`src/rtl/univ_shift_reg.sv`:
```
// WIDTH-bit universal register: hold, load, shift, rotate, increment, decrement.
// State updates on the falling edge of clk; reset is asynchronous and active-low.
module univ_shift_reg #(
  parameter int unsigned WIDTH     = 4,
  parameter int unsigned RESET_VAL = 0
) (
  input  logic             clk,
  input  logic             reset,
  input  logic             en,
  input  logic             clr,
  input  logic [2:0]       mode,
  input  logic [WIDTH-1:0] d,
  input  logic             sin,
  output logic [WIDTH-1:0] q,
  output logic             sout,
  output logic             co,
  output logic             zero
);

  localparam int unsigned WX = WIDTH + 1;

  localparam logic [2:0] MODE_HOLD = 3'b000;
  localparam logic [2:0] MODE_LOAD = 3'b001;
  localparam logic [2:0] MODE_SHL  = 3'b010;
  localparam logic [2:0] MODE_SHR  = 3'b011;
  localparam logic [2:0] MODE_ROL  = 3'b100;
  localparam logic [2:0] MODE_ROR  = 3'b101;
  localparam logic [2:0] MODE_INC  = 3'b110;
  localparam logic [2:0] MODE_DEC  = 3'b111;

  logic [WIDTH-1:0] q_nxt;
  logic             sout_nxt;
  logic             co_nxt;
  logic [WX-1:0]    sum;
  logic [WX-1:0]    diff;

  // Extended-width arithmetic so the top bit carries the wrap (carry or borrow).
  assign sum  = WX'(q) + WX'(1);
  assign diff = WX'(q) - WX'(1);

  // Next-state decode; unknown or X mode falls to the default (hold) branch.
  always_comb begin
    q_nxt    = q;
    sout_nxt = sout;
    co_nxt   = co;
    if (en) begin
      sout_nxt = 1'b0;
      co_nxt   = 1'b0;
      if (clr) begin
        q_nxt = '0;
      end else begin
        case (mode)
          MODE_HOLD: q_nxt = q;
          MODE_LOAD: q_nxt = d;
          MODE_SHL: begin
            q_nxt    = {q[WIDTH-2:0], sin};
            sout_nxt = q[WIDTH-1];
          end
          MODE_SHR: begin
            q_nxt    = {sin, q[WIDTH-1:1]};
            sout_nxt = q[0];
          end
          MODE_ROL: begin
            q_nxt    = {q[WIDTH-2:0], q[WIDTH-1]};
            sout_nxt = q[WIDTH-1];
          end
          MODE_ROR: begin
            q_nxt    = {q[0], q[WIDTH-1:1]};
            sout_nxt = q[0];
          end
          MODE_INC: begin
            q_nxt  = sum[WIDTH-1:0];
            co_nxt = sum[WIDTH];
          end
          MODE_DEC: begin
            q_nxt  = diff[WIDTH-1:0];
            co_nxt = diff[WIDTH];
          end
          default: q_nxt = q;
        endcase
      end
    end
  end

  // State register on the falling edge.
  always_ff @(negedge clk or negedge reset) begin
    if (!reset) begin
      q    <= WIDTH'(RESET_VAL);
      sout <= 1'b0;
      co   <= 1'b0;
    end else begin
      q    <= q_nxt;
      sout <= sout_nxt;
      co   <= co_nxt;
    end
  end

  assign zero = (q == '0);

endmodule

```
`config.mk`:
```
export PLATFORM = asap7
export DESIGN_NAME = univ_shift_reg
export DESIGN_NICKNAME = d
export VERILOG_FILES = /design/src/rtl/univ_shift_reg.sv
export SDC_FILE = /design/constraint.sdc
export NUM_CORES = 1
export LEC_CHECK = 0
export BUFFER_PORTS_ARGS = -buffer_cell BUFx2_ASAP7_75t_R
export CORE_MARGIN = 1.2
export CORE_UTILIZATION = 52
export CORNER = TC
export DETAILED_ROUTE_END_ITERATION = 12
export PLACE_DENSITY_LB_ADDON = 0.12
export SLEW_MARGIN = 20
export SYNTH_ARGS = -nofsm -noshare
export SYNTH_HDL_FRONTEND = slang
export SYNTH_SLANG_ARGS = --single-unit
```
`constraint.sdc`:
```
# times in ps, capacitances in fF
create_clock -name clk -period 270 [get_ports clk]
set_input_delay 54 -clock clk [delete_from_list [all_inputs] [get_ports clk]]
set_output_delay 54 -clock clk [all_outputs]
set_load 1 [all_outputs]
```
# [Yosys cells after proc, flatten, opt, wreduce, memory -nomap -nowiden]
# Cells that the tools add are included.
[op_classes] n_addsub=2 eq_ne=8 muxes=6 reduce_logical=5
[op_table] op="4-bit one-hot mux with 7 select lines" n=1
[op_table] op="3-bit equality test, second input constant" n=4
[op_table] op="3-bit by 2-bit equality test with 1-bit output, second input constant" n=2
[op_table] op="4-bit by 1-bit adder with 5-bit output, second input constant" n=1
[op_table] op="4-bit by 1-bit subtractor with 5-bit output, second input constant" n=1
[op_table] op="4-bit zero test" n=1
[op_table] op="4-bit two-way mux" n=1
[op_table] op="1-bit one-hot mux with 2 select lines" n=2
[op_table] op="2-bit OR reduction" n=2
[op_table] op="3-bit by 1-bit equality test with 1-bit output, second input constant" n=1
[op_table] op="3-bit zero test" n=1
[op_table] op="1-bit two-way mux" n=2
[op_table] op="2-bit inequality test, second input constant" n=1
[op_table] op="2-bit AND reduction" n=1
[totals] word_cells=24 regBits=6

# [Logic depth before layout (Yosys ltp)]
# Gate-level depths: netlist of the first run.
[logic_depth] depth_word=4 depth_mapped=6

==> summary.md, run 1 <==
| Metric | Value |
|---|---|
| Clk_skew | 3.888 ps |
| Pre-CTS setup slack | -100.5 ps |
| Post-route insts no fill | between 150 and 200 |
| Syn Inst Count | 78 |
| Tot GR Track Use | 9.421% |
| Least-Margin Pin Slew | 41.91 ps |
| Row cnt | 15 |
| Wire length on M4 | 59 µm |
| Slew HR | 86.90% |
| LEAKAGE | 15.66 nW |
| Failing checks | setup timing |
| Vias in the first global route | 1047 |
| Async SR Flop Fraction | 100.0% |
| Die height | approximately 6.7 µm |
| Clk Latency, worst-skew pair | 51 ps |
| Root Buffer | BUFx2 |
| Final net count | 151 |
| WP data arrival | around 320 ps |
| GPL Wtd Cong | 0.5328 |
| CP Capture Type | output port |
| Top Ports | 19 |
| Worst path required time | 216 ps |
| Global route overflow | 0 |
| Syn Area/Cell | 0.1226 µm² |
| Fin area | 16.45 µm² |
| First-pass GRT wire length | 512 µm |
| Hold Vio Cnt, Final | 0 |
| Slew Viols, Final | 0 |
| Main synth FF type | DFFASRHQNx1 |
| CP max stage cell | DFFASRHQNx1 |
| Multi-input logic area | 6.371 µm² |
| Status | finished, violations left |
| Clock Pin Slew Worst Setup and Hold Paths | about 11 ps |
| ANT cells | 0 |
| Yosys warnings | 1 |
| Initial Util | 56.06% |
| Fillers | 28 |
| I/O Buffers | 18 |
| Post-placement cell count | 146 |
| Die Span X | 6.688 µm |
| Clock sink total | 6 |
| Most frequent cells in the layout | 32 x BUFx3, 12 x INVx1, 11 x BUFx2 |
| Worst vdd ir | around 0.0034 V |
| Top Layer Used | M5 |
| CP Max Fanout | 2 |
| Fin Setup TNS | -702.0 ps |
| Core footprint | 17.06 µm² |
| Register bit total from synthesis | 6 |
| Overall die area | 44.73 µm² |
| Seq/Total Area, Yosys | 23.78% |
| Critical path class | reg -> out |
| Antenna viol nets, final | 0 |
| Xor/xnor cell area share of the yosys netlist | 6.860% |
| Post-route setup slack | -105.4 ps |
| Post-cts hold buffer count | 0 |
| CP cell instances | AND3x4, AND2x4, BUFx6f |
| Cell Pwr Density | 8843 mW/mm² |
| Startpoint Class | register |
| HP Class | reg -> reg |
| Vias per inst | 6.814 |
| CTS buffer count | 3 |
| CTS HTree Levels | 1 |
| 1st-pass router iterations | 3 |
| Largest net degree at the start of global routing | 7 |
| Sequential Area | 2.274 µm² |
| WL M2 | between 90 and 100 µm |
| Critical path's largest stage delay | 63 ps |
| RSZ-0062 raised after global routing | true |
| Final HPWL DP | ~190 µm |
| M3 WL | 189 µm |
| Placed instance area | around 13 µm² |
| CTS tree | built |
| Most common cell after layout, fill and taps aside | BUFx3 |
| Setup violators final | 12 |
| Complex-gate fraction of the synthesized area | approximately a third |
| Share of layout cells above drive strength 1 | around three fifths |
| Vias | 1138 |
| Synth-to-Final Area Change | 71.96% |
| Synth cell types | 31 |
| CTS Buffer Depth | 2 |
| DRC errors left | 0 |
| Iter 0 DRT Violations | 20 |
| Fraction of the mapped netlist area in simple logic gates | between 20% and 30% |
| Area share of fa/ha/maj cells after synthesis | 0% |
| Cell Area, Synth | between 9 and 10 µm² |
| Largest family of logic cells by synthesized area | compound AO/OA/AOI/OAI gates |
| Routed WL | 376 µm |
| Drt wl/cell | about 2.3 µm |
| Max Cap Violations | 0 |
power breakdown:
part | leakage, nW | switching (W) | internal [W]
logic | 14.4 | 0.0000374 | 0.0000497
clock network | 0.358 | 0.0000203 | 0.0000152
registers | 0.902 | 0.00000205 | 0.0000207
total | 15.7 | 0.0000597 | 0.0000857
path summary, 6_finish.rpt:
path / start / to / slack, ps / depth (start not counted)
worst max-delay path: q[1]$_DFFE_NN0P_ / zero / -105 / 3
worst min-delay path: sout$_DFFE_NN0P_ / sout$_DFFE_NN0P_ / 70 / 2
worst max register to register: q[2]$_DFFE_NN0P_ / q[3]$_DFFE_NN0P_ / 8 / 8
worst min register to register: sout$_DFFE_NN0P_ / sout$_DFFE_NN0P_ / 70 / 2
max in group asynchronous: reset / sout$_DFFE_NN0P_ / 120 / 1
min in group asynchronous: reset / co$_DFFE_NN0P_ / 132 / 1
per-stage QoR:
step	hold slack, ps	total power, W	util, %
6_report	69.99	0.0001454	96.41
3_3_place_gp	67.83	0.00009335	78.12
3_5_place_dp	68.33	0.00009405	78.12
2_1_floorplan	69.68	0.00007602	-
4_1_cts	68.53	0.0001358	93.42
5_1_grt	72.62	0.0001503	96.41
critical path, delay by kind of cell, from the launching register on:
family / cells / cell delay, ps
and+or+nand+nor: 2 / 56
DFF: 1 / 63
buffers and inverters: 1 / 16
state kept, by name, summed over array words and instances, names as in the netlist:
signal  flops
q           4
co          1
sout        1
cell usage after synthesis (2+ instances only):
master       number  share of area (%)
AO32x1            2                2.4
BUFx6f            2                3.0
DFFASRHQNx1       6                 24
AND4x1            2                2.1
OR3x1             2                1.8
OA211x2           2                2.4
AOI22x1           3                4.6
INVx2             3                1.8
AO21x1            4                3.7
OA21x2            4                4.3
AND2x2            2                1.8
AOI21x1           4                4.9
NOR2x1            5                4.6
XNOR2x2           2                3.4
NAND2x1           3                2.7
BUFx4f            2                2.4
INVx1            10                4.6
AND3x1            4                3.7
OAI22x1           4                6.1
cell type report:
| class | instances | share of cell area [%] |
|---|---|---|
| tie | 6 | 1.596 |
| sequential | 6 | 13.83 |
| clock inverter | 6 | 1.596 |
| tap | 30 | 5.319 |
| inverter | 12 | 3.901 |
| timing repair buffer | 51 | 33.69 |
| clock buffer | 3 | 1.330 |
| multi-input combinational | 53 | 38.74 |
kinds of logic after synthesis:
family | Yosys count
and+or+nand+nor | 21
AOI/OAI and AO/OA | 28
DFF | 6
buffers and inverters | 18
other | 1
xor gates and xnor gates | 4
timing repair:
item | in CTS | in global routing
pin swaps | 11 | 13
hold endpoints to repair | 0 | 0
setup buffers | 10 | 5
setup endpoints to repair | 12 | 12
resized for setup | 33 | 7
per-layer routing:
| layer | vias up | global-route usage (%) |
|---|---|---|
| M7 | - | 0 |
| M6 | 0 | 0 |
| M5 | 0 | 2.395 |
| M4 | 33 | 3.783 |
| M3 | 146 | 20.86 |
| M2 | 575 | 18.52 |
| M1 | 384 | - |
Note: power is estimated with default switching activity, not from simulation.
==> inputs of run 2 (changes only) <==
Settings changed: CORE_UTILIZATION 52 to 56, CTS_CLUSTER_SIZE set to 16, SKIP_CTS_REPAIR_TIMING set to 1.
Clock period 270 ps to 460 ps, I/O delays scaled along.
==> summary.md, run 2 (same netlist as run 1, synthesis figures left out) <==
| Metric | Value |
|---|---|
| Status | finished, violations left |
| Failing checks | setup timing |
| I/O Buffers | 18 (unchanged) |
| CP cell instances | AND3x2, AND2x4, BUFx6f |
| First-pass GRT wire length | 386 µm (-25%) |
| CTS Buffer Depth | 2 (unchanged) |
| Share of layout cells above drive strength 1 | 53.38% (-5.7 points) |
| GPL Wtd Cong | 0.5270 (-1.1%) |
| Clk_skew | 4.425 ps (+0.5373 ps) |
| Synth-to-Final Area Change | 52.90% |
| Largest registers | q: 4 flops, co: 1 flops, sout: 1 flops |
| Die height | 6.532 µm (-2.3%) |
| Max Cap Violations | 0 (unchanged) |
| 1st-pass router iterations | 4 (+1) |
| Final net count | 147 (-2.6%) |
| RSZ-0062 raised after global routing | true |
| CTS buffer count | 3 (unchanged) |
| Clock sink total | 6 (unchanged) |
| Slew Viols, Final | 0 (unchanged) |
| Vias in the first global route | 927 (-11%) |
| Fillers | 31 (+11%) |
| Startpoint Class | register |
| Clk Latency, worst-skew pair | 52 ps (about the same) |
| Most frequent cells in the layout | 34 x BUFx3, 14 x INVx1, 13 x BUFx2 |
| Die Span X | 6.532 µm (-2.3%) |
| Crit path max-delay family | flip-flops |
| Initial Util | 62.47% (+6.4 points) |
| Worst path bufs/invs | 1 (unchanged) |
| Row cnt | 14 (-1) |
| Least-Margin Pin Slew | 50.96 ps (+9.052 ps) |
| Iter 0 DRT Violations | 29 (+45%) |
| Tot GR Track Use | 7.326% (-2.1 points) |
| Drt wl/cell | 2.143 µm (-4.8%) |
| Cell Pwr Density | 5586 mW/mm² (-37%) |
| CP max stage cell | DFFASRHQNx1 |
| Final core utilization | 95.52% (-0.89 points) |
| Setup violators final | 8 (-4) |
| Placed instance area | 12.79 µm² (-4.0%) |
| Largest Register | q |
| Clock Pin Slew Worst Setup and Hold Paths | 14 ps (+3 ps) |
| Global route overflow | 0 (unchanged) |
| Antenna viol nets, final | 0 (unchanged) |
| Hold Vio Cnt, Final | 0 (unchanged) |
| DRC errors left | 0 (unchanged) |
| Max reg flops | 4 (unchanged) |
| Fin area | 14.62 µm² (-11%) |
| WP data arrival | 414 ps (+92 ps) |
| Critical path class | reg -> out |
| Core footprint | 15.31 µm² (-10%) |
| CP Capture Type | output port |
| HP Class | reg -> reg |
| CP Max Fanout | 2 (unchanged) |
| Routed WL | 345 µm (-8.2%) |
| Post-route setup slack | -45.75 ps (+59.64 ps) |
| Tot Pwr | 0.00008169 W (-44%) |
| Root Buffer | BUFx2 |
| Worst vdd ir | 0.001991 V (-41%) |
| ANT cells | 0 (unchanged) |
| Final hold slack | 70.45 ps (+0.4671 ps) |
| Vias per inst | 6.658 (-2.3%) |
| Critical path's largest stage delay | 61 ps (-2 ps) |
| CTS HTree Levels | 1 (unchanged) |
| Vias | 1072 (-5.8%) |
| Overall die area | 42.67 µm² (-4.6%) |
| CTS tree | built |
| Most common cell after layout, fill and taps aside | BUFx3 |
| Largest net degree at the start of global routing | 12 (+5) |
| Final HPWL DP | 192 µm (about the same) |
| LEAKAGE | 13.05 nW (-17%) |
| Slew HR | 84.08% (-2.8 points) |
| Top Ports | 19 (unchanged) |
| Worst path required time | 368 ps (+152 ps) |
run 2: cell types whose count changed in the layout (fill, tap and decap cells not counted), moves of 2 or more:
cell / previous run / this run
BUFx12f: 5 / 0
BUFx2: 11 / 13
BUFx3: 32 / 34
BUFx6f: 5 / 3
INVx1: 12 / 14
INVx2: 5 / 3
NAND2x1: 1 / 3
NAND2x2: 2 / 0
NOR2x1: 3 / 5
NOR2x2: 2 / 0
run 2: stage by stage:
| step | worst slack (ps) | instances | TNS (ps) |
|---|---|---|---|
| detailed placement | -52.36 | 141 | -211.7 |
| finish | -45.75 | 161 | -182.5 |
| global route | -48.05 | 161 | -214.7 |
| CTS | -44.26 | 149 | -167.2 |
| global placement | -47.71 | 141 | -197.7 |
| floorplan | -32.32 | 83 | -69.42 |
run 2: report_power, final:
part	total (W)	internal [W]	switching, W
combinational	0.0000469	0.0000260	0.0000209
sequential	0.0000132	0.0000121	0.00000108
clock	0.0000215	0.00000898	0.0000125
total	0.0000817	0.0000472	0.0000345
run 2: tightest hold or removal path, delay by kind of cell, from the launching register on:
family | cells | cell delay [ps]
DFF | 1 | 52
AOI/OAI and AO/OA | 1 | 20
buffers and inverters | 1 | 10
run 2: final cells by class:
cell class / instances / area, µm² / share of cell area [%]
Clock buffer: 3 / 0.2187 / 1.496
Clock inverter: 6 / 0.2624 / 1.795
Inverter: 12 / 0.6124 / 4.187
Multi-Input combinational cell: 53 / 6.036 / 41.28
Sequential cell: 6 / 2.274 / 15.55
Tap cell: 28 / 0.8165 / 5.583
Tie cell: 6 / 0.2624 / 1.795
Timing Repair Buffer: 47 / 4.141 / 28.32
run 2: final timing paths:
kind	startpoint	to	slack (ps)	cells after the start
setup / recovery	q[1]$_DFFE_NN0P_	zero	-46	3
hold / removal	sout$_DFFE_NN0P_	sout$_DFFE_NN0P_	70	2
setup reg to reg	q[0]$_DFFE_NN0P_	q[2]$_DFFE_NN0P_	193	8
hold reg to reg	sout$_DFFE_NN0P_	sout$_DFFE_NN0P_	70	2
max in group asynchronous	reset	q[0]$_DFFE_NN0P_	179	1
min in group asynchronous	reset	q[1]$_DFFE_NN0P_	264	1
run 2: metal layers:
| layer | wire (µm) | vias to the layer above | GRT usage [%] |
|---|---|---|---|
| M1 | - | 375 | - |
| M2 | 94 | 541 | 14.59 |
| M3 | 171 | 133 | 14.52 |
| M4 | 60 | 23 | 3.097 |
| M5 | 19 | 0 | 3.590 |
| M6 | 0 | 0 | 0 |
| M7 | 0 | - | 0 |
